$ cat src/rtl/pc_update_sequencer.sv
// Multicycle PC-update controller: commits the next PC on each start pulse, either
// directly (seq/jump/branch/jr/rte) or through the EPC-save / vector-fetch exception path.
module pc_update_sequencer #(
    parameter int MEM_WAIT = 2
) (
    input  logic       clk,
    input  logic       reset,
    input  logic       start,
    input  logic [2:0] op_class,
    input  logic       branch_taken,
    input  logic [2:0] excp_req,
    output logic [2:0] pc_src,
    output logic       pc_write,
    output logic       epc_write,
    output logic       mem_read,
    output logic [7:0] vec_addr,
    output logic [1:0] excp_code,
    output logic       busy,
    output logic       done
);

    localparam logic [2:0] SRC_REG_A    = 3'd0;
    localparam logic [2:0] SRC_ALU_RES  = 3'd1;
    localparam logic [2:0] SRC_JUMP     = 3'd2;
    localparam logic [2:0] SRC_ALU_OUT  = 3'd3;
    localparam logic [2:0] SRC_EPC      = 3'd4;
    localparam logic [2:0] SRC_EXC_CODE = 3'd5;

    localparam logic [3:0] WAIT_LOAD = 4'(MEM_WAIT - 1);

    typedef enum logic [2:0] {
        S_IDLE,
        S_UPDATE,
        S_EXC_EPC,
        S_EXC_RD,
        S_EXC_WAIT,
        S_EXC_LOAD,
        S_DONE
    } state_t;

    state_t     state_reg;
    logic [3:0] wait_cnt_reg;

    // Request decode, only meaningful in the cycle start is accepted.
    logic       illegal_op;
    logic       take_exc;
    logic [1:0] cause_next;
    logic [7:0] vec_next;
    logic [2:0] src_next;
    logic       write_next;

    always_comb begin
        illegal_op = (op_class > 3'd4);
        take_exc   = illegal_op || (excp_req != 3'b000);

        // Invalid opcode outranks overflow, which outranks divide-by-zero.
        cause_next = 2'd0;
        vec_next   = 8'h00;
        if (illegal_op || excp_req[1]) begin
            cause_next = 2'd1;
            vec_next   = 8'hFD;
        end else if (excp_req[0]) begin
            cause_next = 2'd2;
            vec_next   = 8'hFE;
        end else if (excp_req[2]) begin
            cause_next = 2'd3;
            vec_next   = 8'hFF;
        end

        src_next = SRC_ALU_RES;
        case (op_class)
            3'd0:    src_next = SRC_ALU_RES;
            3'd1:    src_next = SRC_JUMP;
            3'd2:    src_next = SRC_ALU_OUT;
            3'd3:    src_next = SRC_REG_A;
            3'd4:    src_next = SRC_EPC;
            default: src_next = SRC_ALU_RES;
        endcase

        write_next = !((op_class == 3'd2) && !branch_taken);
    end

    // Strobes are registered alongside the state so they line up with the state they decode.
    always_ff @(posedge clk) begin
        if (reset) begin
            state_reg    <= S_IDLE;
            wait_cnt_reg <= 4'd0;
            pc_src       <= SRC_ALU_RES;
            vec_addr     <= 8'h00;
            excp_code    <= 2'd0;
            pc_write     <= 1'b0;
            epc_write    <= 1'b0;
            mem_read     <= 1'b0;
            busy         <= 1'b0;
            done         <= 1'b0;
        end else begin
            pc_write  <= 1'b0;
            epc_write <= 1'b0;
            mem_read  <= 1'b0;
            done      <= 1'b0;
            case (state_reg)
                S_IDLE: begin
                    if (start) begin
                        busy <= 1'b1;
                        if (take_exc) begin
                            excp_code <= cause_next;
                            vec_addr  <= vec_next;
                            epc_write <= 1'b1;
                            state_reg <= S_EXC_EPC;
                        end else begin
                            excp_code <= 2'd0;
                            pc_src    <= src_next;
                            pc_write  <= write_next;
                            state_reg <= S_UPDATE;
                        end
                    end
                end
                S_UPDATE: begin
                    done      <= 1'b1;
                    state_reg <= S_DONE;
                end
                S_EXC_EPC: begin
                    mem_read  <= 1'b1;
                    state_reg <= S_EXC_RD;
                end
                S_EXC_RD: begin
                    mem_read     <= 1'b1;
                    wait_cnt_reg <= WAIT_LOAD;
                    state_reg    <= S_EXC_WAIT;
                end
                S_EXC_WAIT: begin
                    if (wait_cnt_reg == 4'd0) begin
                        pc_src    <= SRC_EXC_CODE;
                        pc_write  <= 1'b1;
                        state_reg <= S_EXC_LOAD;
                    end else begin
                        wait_cnt_reg <= wait_cnt_reg - 4'd1;
                        mem_read     <= 1'b1;
                    end
                end
                S_EXC_LOAD: begin
                    done      <= 1'b1;
                    state_reg <= S_DONE;
                end
                S_DONE: begin
                    busy      <= 1'b0;
                    state_reg <= S_IDLE;
                end
                default: begin
                    busy      <= 1'b0;
                    state_reg <= S_IDLE;
                end
            endcase
        end
    end

endmodule
$ cat config.mk
export PLATFORM = asap7
export DESIGN_NAME = pc_update_sequencer
export DESIGN_NICKNAME = d
export VERILOG_FILES = /design/src/rtl/pc_update_sequencer.sv
export SDC_FILE = /design/constraint.sdc
export NUM_CORES = 1
export LEC_CHECK = 0
export ABC_AREA = 1
export BUFFER_PORTS_ARGS = -buffer_cell BUFx2_ASAP7_75t_R
export CAP_MARGIN = 5
export CORE_MARGIN = 1
export CORE_UTILIZATION = 32
export CORNER = BC
export DETAILED_ROUTE_END_ITERATION = 6
export MAX_ROUTING_LAYER = M5
export PLACE_DENSITY_LB_ADDON = 0.2
export REMOVE_ABC_BUFFERS = 1
export SYNTH_ARGS = -nofsm -noshare
export SYNTH_HDL_FRONTEND = slang
export SYNTH_SLANG_ARGS = --single-unit
$ cat constraint.sdc
# times in ps, capacitances in fF
create_clock -name clk -period 180 [get_ports clk]
set_input_delay 18 -clock clk [delete_from_list [all_inputs] [get_ports clk]]
set_output_delay 18 -clock clk [all_outputs]
set_load 0.5 [all_outputs]
==> results of run 1 <==
-- through the flow --
stage	cells	TNS, ps	utilization	power [W]
after global placement	213	0	0.395	0.000682
after detailed placement	213	0	0.395	0.000683
after floorplan	128	-11.9	-	0.000577
after CTS	217	0	0.402	0.000771
after global routing	217	0	0.402	0.000794
final	217	0	0.402	0.000762
-- cells by family after synthesis --
kind of cell / share of synthesized area
and+or+nand+nor: 0.270
AOI/OAI and AO/OA: 0.257
buffers and inverters: 0.119
DFF: 0.353
-- worst paths after layout --
kind | start | endpoint | cells past startpoint
worst max-delay path | state_reg[0]$_SDFFE_PP0P_ | wait_cnt_reg[0]$_SDFFE_PP0P_ | 6
worst min-delay path | reset | excp_code[1]$_SDFFE_PP0P_ | 2
worst max register to register | state_reg[0]$_SDFFE_PP0P_ | wait_cnt_reg[0]$_SDFFE_PP0P_ | 6
worst min register to register | wait_cnt_reg[3]$_SDFFE_PP0P_ | wait_cnt_reg[3]$_SDFFE_PP0P_ | 1
-- layout by cell type, fill, tap and decap left out, types with 2 or more instances in the layout --
| cell type | n |
|---|---|
| OAI21x1_ASAP7_75t_R | 10 |
| AOI21x1_ASAP7_75t_R | 10 |
| AOI211x1_ASAP7_75t_R | 4 |
| AND3x1_ASAP7_75t_R | 3 |
| BUFx3_ASAP7_75t_R | 6 |
| NOR2x1_ASAP7_75t_R | 11 |
| NAND2x2_ASAP7_75t_R | 6 |
| OA21x2_ASAP7_75t_R | 5 |
| NOR2x2_ASAP7_75t_R | 2 |
| INVx1_ASAP7_75t_R | 27 |
| AO21x1_ASAP7_75t_R | 8 |
| BUFx2_ASAP7_75t_R | 30 |
| NAND2x1_ASAP7_75t_R | 11 |
| NAND3x1_ASAP7_75t_R | 3 |
| AND2x2_ASAP7_75t_R | 4 |
| DFFHQNx1_ASAP7_75t_R | 20 |
-- layout make-up --
cell class                 instances  area [µm²]
fill                             271        29.9
sequential                        20        5.83
tap                               52        1.52
clock buffer                       4       0.335
inverter                          28        1.24
timing repair buffer              33        2.49
multi-input combinational         80        8.70
-- synth_stat cells --
| cell type | count | area share |
|---|---|---|
| AND3x1_ASAP7_75t_R | 3 | 0.016 |
| BUFx2_ASAP7_75t_R | 6 | 0.027 |
| BUFx6f_ASAP7_75t_R | 2 | 0.018 |
| NOR2x1_ASAP7_75t_R | 11 | 0.058 |
| NAND3x1_ASAP7_75t_R | 3 | 0.029 |
| AOI211x1_ASAP7_75t_R | 4 | 0.042 |
| NAND2x1_ASAP7_75t_R | 11 | 0.058 |
| OR2x2_ASAP7_75t_R | 1 | 0.0053 |
| OR4x1_ASAP7_75t_R | 1 | 0.0062 |
| DFFHQNx1_ASAP7_75t_R | 20 | 0.35 |
| OAI21x1_ASAP7_75t_R | 10 | 0.071 |
| INVx1_ASAP7_75t_R | 27 | 0.072 |
| OA21x2_ASAP7_75t_R | 5 | 0.031 |
| AND2x2_ASAP7_75t_R | 4 | 0.021 |
| NAND2x2_ASAP7_75t_R | 6 | 0.053 |
| INVx2_ASAP7_75t_R | 1 | 0.0035 |
| AOI21x1_ASAP7_75t_R | 10 | 0.071 |
| AO21x1_ASAP7_75t_R | 8 | 0.042 |
| OR3x1_ASAP7_75t_R | 1 | 0.0053 |
| NOR2x2_ASAP7_75t_R | 2 | 0.018 |
-- power by group through the flow --
stage | combinational [W] | clock (W) | sequential, W
2_1_floorplan | 0.000295 | 0 | 0.000282
3_3_place_gp | 0.000407 | 0 | 0.000275
3_5_place_dp | 0.000408 | 0 | 0.000275
4_1_cts | 0.000410 | 0.0000929 | 0.000268
5_1_grt | 0.000427 | 0.0000962 | 0.000271
6_report | 0.000404 | 0.0000910 | 0.000268
-- layer usage --
metal  wire length (µm)  part of all wire
M6                    0                 0
M3                  136              0.50
M7                    0                 0
M4                   11             0.041
M5                   12             0.044
M2                  111              0.41
==> metrics.csv, run 1 <==
metric,value,unit
setup repair after global routing missed its margin,no,
GP Congestion,0.513,
average vias per placed instance,5.00,
max_cap viols,0,
average wire per cell in the routed design,1.25,µm
Peak VDD IR,5490,µV
cell area after layout,20.1,µm²
number of levels the H-tree was split into,1,
"Worst Setup Slack, final",11.0,ps
overall track demand over capacity in global routing,0.0571,
worst min-delay path class,input port to flop,
final net count,176,
clock latency reported for the late side of the worst-skew pair,35,ps
Post-CTS Hold Fix Bufs,0,
reg-to-reg setup timing slack,11,ps
M2 track utilization from global routing,0.0875,
cell count after synthesis,136,
worst slack on hold paths,2.02,ps
effective utilization at floorplan,0.330,
buffers added on ports,27,
quantity of gates resized following cts,0,
largest net degree at the start of global routing,12,
worst setup slack after placement,12.5,ps
Leak Pwr,11.7,nW
clock tree from TritonCTS,built,
internal cell power,0.000449,W
stage delay of the slowest cell on the critical path,47,ps
Critical Path Source Type,flop,
part of the total power dissipated in sequential elements,0.351,
number of buffers inserted by post-CTS setup repair,0,
Diodes inserted,0,
Final Routed Wirelength,271,µm
HPWL after detailed placement,226,µm
portion of the post-synthesis area used by sequential elements,0.353,
crit path buf inv count,0,
min Tclk post-route,169,ps
proportion of layout cells with a drive suffix above 1,0.339,
register clock-pin slew on the reported worst setup and hold paths,27,ps
global route hottest layer,M3,
number of nets still failing antenna checks after routing,0,
total of flip-flops plus latches after synthesis,20,
critical-path cell list,NAND2x2 > NOR2x2 > AO21x1 > NAND2x2 > NAND2x1 > AOI21x1,
total net switching power,0.000313,W
Root Buffer,BUFx2_ASAP7_75t_R,
Crit. End Element,flop,
Crit-path slowest cell,DFFHQNx1_ASAP7_75t_R,
first-pass GRT wire length,487,µm
Worst Setup Path Type,flop to flop,
Rows,26,
GR Layer Usage M4,0.0125,
combinational group share of total power,0.530,
width of the die,9.18,µm
final count of negative-setup-slack endpoints,0,
total clock buffers created by CTS,3,
vias in the first global route,1167,
warnings from Yosys,1,
DIE AREA,84.3,µm²
Clk network pwr share,0.119,
most frequent cell on the critical path,NAND2x2_ASAP7_75t_R,
vertical extent of the die,9.18,µm
post-synthesis cell type count,20,
largest fanout on the critical path,6,
number of violations reported at the end of detailed-routing iteration 0,1,
switching share of power,0.411,
number of slew-limit violations in the final report,0,
Largest register FFs,4,
power per standard cell area,37900,nW/µm²
Avg Inst Size Synth,0.121,µm²
area added between synthesis and finish,21.9,%
total core area,50.0,µm²
"Largest delay share family, worst path",simple AND/OR/NAND/NOR gates,
relative max-transition margin,0.756,
required time reported for the critical path endpoint,204,ps
Layout Skew,2.47,ps
DRC viols,0,
I/O pin count,28,
M3 demand-to-capacity share in global routing,0.0946,
part of the cycle the worst path needs,0.939,
arrival time at the worst endpoint,193,ps
final hold viol count,0,
top achievable clock speed,5920,MHz
number of detailed-routing iterations run before antenna repair,2,
post-synthesis cell area,16.5,µm²
outcome,"finished, final reports clean",
worst slew pin tran,78.2,ps
total cell area at the placement stage,19.8,µm²
total gr overflow,0,
clk sinks,20,
maximum number of buffers from clock root to sink,2,
total number of vias,1085,
(Power assumes the default switching activity.)
==> inputs of run 2 (changes only) <==
Clock period 180 ps to 160 ps, I/O delays scaled along.
==> metrics.csv, run 2 (synthesis results as in run 1) <==
metric,value,unit,change
total gr overflow,0,,unchanged
width of the die,9.18,µm,unchanged
number of nets still failing antenna checks after routing,0,,unchanged
GR Layer Usage M4,0.0158,,+0.00335
"number of standard cells in the layout, taps in and fillers out",227,,+4.6%
arrival time at the worst endpoint,181,ps,-12 ps
clk sinks,20,,unchanged
global route hottest layer,M3,,
first-pass GRT wire length,478,µm,-1.8%
most common library cell in the layout ignoring fill and taps,BUFx2_ASAP7_75t_R,,
required time reported for the critical path endpoint,187,ps,-17 ps
"Worst Setup Slack, final",6.04,ps,-4.92 ps
Root Buffer,BUFx2_ASAP7_75t_R,,
reg-to-reg setup timing slack,6,ps,-5 ps
Diodes inserted,0,,unchanged
total number of vias,1149,,+5.9%
outcome,"finished, final reports clean",,
part of the cycle the worst path needs,0.962,,+0.0231
DRC viols,0,,unchanged
number of levels the H-tree was split into,1,,unchanged
final net count,186,,+5.7%
vertical extent of the die,9.18,µm,unchanged
top achievable clock speed,6500,MHz,+9.8%
HPWL after detailed placement,239,µm,+5.9%
count of placed standard cells including taps,220,,+3.3%
Rows,26,,unchanged
overall track demand over capacity in global routing,0.0579,,+0.000875
M2 wire length,116,µm,+4.5%
Peak VDD IR,7330,µV,+34%
max_cap viols,0,,unchanged
number of violations reported at the end of detailed-routing iteration 0,20,,+19
sum of M3 wire segment lengths after detailed routing,143,µm,+5.1%
worst setup slack after placement,0.963,ps,-11.5 ps
M4 WL,12,µm,+9.1%
area added between synthesis and finish,27.0,%,
Worst Setup Path Type,flop to flop,,
Post-CTS Hold Fix Bufs,0,,unchanged
largest fanout on the critical path,4,,-2
number of slew-limit violations in the final report,0,,unchanged
Final Routed Wirelength,288,µm,+6.3%
I/O pin count,28,,unchanged
total power,0.000906,W,+19%
Crit. End Element,flop,,
power per standard cell area,43200,nW/µm²,+14%
M3 demand-to-capacity share in global routing,0.0912,,-0.00331
DIE AREA,84.3,µm²,unchanged
"commonest cells after routing, fill and taps aside","BUFx2_ASAP7_75t_R, INVx1_ASAP7_75t_R, DFFHQNx1_ASAP7_75t_R",,
clock latency reported for the late side of the worst-skew pair,36,ps,about the same
final hold viol count,0,,unchanged
register clock-pin slew on the reported worst setup and hold paths,30,ps,+3 ps
Leak Pwr,12.5,nW,+7.3%
clock tree from TritonCTS,built,,
Largest register FFs,4,,unchanged
Layout Skew,3.11,ps,+0.643 ps
maximum number of buffers from clock root to sink,2,,unchanged
relative max-transition margin,0.754,,-0.00159
buffers added on ports,27,,unchanged
effective utilization at floorplan,0.330,,unchanged
GP Congestion,0.523,,+1.8%
largest net degree at the start of global routing,13,,+1
min Tclk post-route,154,ps,-15.1 ps
average vias per placed instance,5.06,,+1.2%
number of detailed-routing iterations run before antenna repair,3,,+1
final count of negative-setup-slack endpoints,0,,unchanged
worst slew pin tran,78.7,ps,+0.508 ps
total core area,50.0,µm²,unchanged
filler cell count in the final layout,271,,unchanged
average wire per cell in the routed design,1.27,µm,+1.6%
M2 track utilization from global routing,0.0896,,+0.00213
Critical Path Source Type,flop,,
proportion of layout cells with a drive suffix above 1,0.383,,+0.0435
worst min-delay path class,input port to flop,,
total clock buffers created by CTS,3,,unchanged
vias in the first global route,1147,,-1.7%
## run 2: cell count changes in the layout (fill, tap and decap cells not counted)
cell,previous run,this run
BUFx3_ASAP7_75t_R,6,16
AO21x1_ASAP7_75t_R,8,7
AO21x2_ASAP7_75t_R,0,1
BUFx4f_ASAP7_75t_R,1,0
INVx3_ASAP7_75t_R,0,1
## run 2: path summary, 6_finish.rpt
kind,from,endpoint,cells after the start
worst min register to register,wait_cnt_reg[3]$_SDFFE_PP0P_,wait_cnt_reg[3]$_SDFFE_PP0P_,1
worst min-delay path,start,state_reg[1]$_SDFFE_PP0P_,3
worst max-delay path,state_reg[0]$_SDFFE_PP0P_,excp_code[1]$_SDFFE_PP0P_,6
worst max register to register,state_reg[0]$_SDFFE_PP0P_,excp_code[1]$_SDFFE_PP0P_,6
## run 2: final cells by class
class | instances | area, µm² | area share
sequential | 20 | 5.83 | 0.278
inverter | 28 | 1.24 | 0.0591
tap | 52 | 1.52 | 0.0723
clock buffer | 3 | 0.219 | 0.0104
timing repair buffer | 43 | 3.37 | 0.161
multi-input combinational | 80 | 8.72 | 0.416
clock inverter | 1 | 0.0729 | 0.00348
## run 2: repair_timing
action / CTS / global route
setup endpoints to repair: 0 / 6
resized for setup: 0 / 1
setup buffers: 0 / 3
## run 2: where the power goes
| group | switching, W | internal [W] | total [W] | leakage [nW] |
|---|---|---|---|---|
| clock network | 0.0000676 | 0.0000293 | 0.0000969 | 0.179 |
| logic | 0.000276 | 0.000233 | 0.000509 | 9.14 |
| registers | 0.0000263 | 0.000274 | 0.000301 | 3.23 |
## run 2: stage by stage
stage / cell area, µm² / TNS (ps) / utilization / hold slack, ps
2_1_floorplan: 15.8 / -136 / - / 10.7
3_3_place_gp: 20.4 / 0 / 0.408 / 34.9
3_5_place_dp: 20.4 / 0 / 0.408 / 34.9
4_1_cts: 20.7 / 0 / 0.413 / 0.378
5_1_grt: 21.0 / -0.735 / 0.419 / 0.536
6_report: 21.0 / 0 / 0.419 / 0.728
## run 2: critical path, cell delays in order, from the launching register on
cell	delay (ps)
DFFHQNx1_ASAP7_75t_R	49
NAND2x2_ASAP7_75t_R	15
NOR2x2_ASAP7_75t_R	16
NAND2x2_ASAP7_75t_R	12
BUFx3_ASAP7_75t_R	18
OR3x1_ASAP7_75t_R	25
AOI21x1_ASAP7_75t_R	10
## run 2: metal layers
metal,part of all wire,up-vias
M7,0,-
M6,0,0
M4,0.042,21
M3,0.50,36
M5,0.052,0
M2,0.40,593
M1,-,499
==> inputs of run 3 (changes only) <==
Settings changed: CORE_MARGIN 1 to 1.5.
==> metrics.csv, run 3 (synthesis results as in run 1) <==
metric,value,unit,change
outcome,"finished, final reports clean",,
vias in the first global route,1173,,+2.3%
M2 wire length,116,µm,unchanged
Layout Skew,2.51,ps,-0.602 ps
GP Congestion,0.532,,+1.9%
number of slew-limit violations in the final report,0,,unchanged
clock latency reported for the late side of the worst-skew pair,35,ps,about the same
"number of standard cells in the layout, taps in and fillers out",226,,-0.44%
cell area after layout,20.9,µm²,-0.21%
buffers added on ports,27,,unchanged
required time reported for the critical path endpoint,185,ps,about the same
top achievable clock speed,6420,MHz,-1.2%
register clock-pin slew on the reported worst setup and hold paths,27,ps,-3 ps
filler cell count in the final layout,261,,-3.7%
Worst Setup Path Type,flop to flop,,
width of the die,10.2,µm,+11%
most common library cell in the layout ignoring fill and taps,BUFx2_ASAP7_75t_R,,
clock tree from TritonCTS,built,,
HPWL after detailed placement,252,µm,+5.4%
number of buffers inserted by post-CTS setup repair,0,,unchanged
total gr overflow,0,,unchanged
worst slew pin tran,78.0,ps,-0.664 ps
Root Buffer,BUFx2_ASAP7_75t_R,,
proportion of layout cells with a drive suffix above 1,0.379,,-0.00355
Crit. End Element,flop,,
maximum number of buffers from clock root to sink,2,,unchanged
largest fanout on the critical path,4,,unchanged
number of detailed-routing iterations run before antenna repair,2,,-1
total core area,50.0,µm²,unchanged
relative max-transition margin,0.756,,+0.00208
total clock buffers created by CTS,3,,unchanged
average vias per placed instance,5.12,,+1.2%
"Worst Setup Slack, final",4.23,ps,-1.81 ps
total number of vias,1158,,+0.78%
vertical extent of the die,10.2,µm,+11%
number of nets still failing antenna checks after routing,0,,unchanged
Leak Pwr,12.5,nW,-0.11%
Largest register FFs,4,,unchanged
setup repair after global routing missed its margin,no,,
clk sinks,20,,unchanged
first-pass GRT wire length,487,µm,+1.9%
average wire per cell in the routed design,1.30,µm,+2.2%
overall track demand over capacity in global routing,0.0481,,-0.00985
DRC viols,0,,unchanged
arrival time at the worst endpoint,181,ps,about the same
power per standard cell area,42900,nW/µm²,-0.87%
I/O pin count,28,,unchanged
Post-CTS Hold Fix Bufs,0,,unchanged
M4 WL,15,µm,+25%
number of levels the H-tree was split into,1,,unchanged
number of violations reported at the end of detailed-routing iteration 0,15,,-25%
Final Routed Wirelength,293,µm,+1.7%
DIE AREA,104,µm²,+23%
worst setup slack after placement,4.39,ps,+3.43 ps
Diodes inserted,0,,unchanged
count of placed standard cells including taps,222,,+0.91%
final net count,185,,-0.54%
Peak VDD IR,7400,µV,+0.83%
final hold viol count,0,,unchanged
min Tclk post-route,156,ps,+1.81 ps
total cell area at the placement stage,20.6,µm²,+0.86%
area added between synthesis and finish,26.8,%,
quantity of gates resized following cts,0,,unchanged
Rows,26,,unchanged
max_cap viols,0,,unchanged
worst min-delay path class,input port to flop,,
Total Neg Setup Slack,0,ps,unchanged
effective utilization at floorplan,0.330,,unchanged
sum of M3 wire segment lengths after detailed routing,145,µm,+1.4%
Critical Path Source Type,flop,,
"commonest cells after routing, fill and taps aside","BUFx2_ASAP7_75t_R, INVx1_ASAP7_75t_R, DFFHQNx1_ASAP7_75t_R",,
part of the cycle the worst path needs,0.974,,+0.0113
largest net degree at the start of global routing,12,,-1
final count of negative-setup-slack endpoints,0,,unchanged
Layout Utilization,0.418,,-0.000874
==> run 3: worst paths after layout <==
check	cells after the start	from	to	slack (ps)
worst max-delay path	6	state_reg[1]$_SDFFE_PP0P_	excp_code[1]$_SDFFE_PP0P_	4
worst min-delay path	3	start	state_reg[1]$_SDFFE_PP0P_	3
worst max register to register	6	state_reg[1]$_SDFFE_PP0P_	excp_code[1]$_SDFFE_PP0P_	4
worst min register to register	1	wait_cnt_reg[3]$_SDFFE_PP0P_	wait_cnt_reg[3]$_SDFFE_PP0P_	36
==> run 3: critical path, stage by stage (launching register included) <==
cell                  delay, ps
DFFHQNx1_ASAP7_75t_R         48
NAND2x2_ASAP7_75t_R          14
NOR2x2_ASAP7_75t_R           17
NAND2x2_ASAP7_75t_R          13
BUFx3_ASAP7_75t_R            18
OR3x1_ASAP7_75t_R            25
AOI21x1_ASAP7_75t_R          10
==> run 3: cell type report <==
class	instances	area [µm²]	share of cell area
multi-input combinational	80	8.72	0.417
inverter	28	1.24	0.0592
tap	52	1.52	0.0725
clock buffer	4	0.335	0.0160
sequential	20	5.83	0.279
timing repair buffer	42	3.28	0.157
==> run 3: through the flow <==
step / hold WS (ps) / total power, W
detailed placement: 35.6 / 0.000806
finish: 2.87 / 0.000897
global route: 2.14 / 0.000934
CTS: 1.83 / 0.000905
floorplan: 10.7 / 0.000649
global placement: 35.4 / 0.000803
==> run 3: metal layers <==
| layer | GRT usage | share of wire |
|---|---|---|
| M3 | 0.0777 | 0.49 |
| M7 | - | 0 |
| M5 | 0.0116 | 0.055 |
| M6 | - | 0 |
| M2 | 0.0736 | 0.40 |
| M4 | 0.0160 | 0.051 |
==> run 3: where the power goes <==
part | switching [W] | total [W] | internal, W
combinational | 0.000274 | 0.000494 | 0.000220
clock | 0.0000613 | 0.000102 | 0.0000406
sequential | 0.0000266 | 0.000301 | 0.000274
total | 0.000362 | 0.000897 | 0.000535
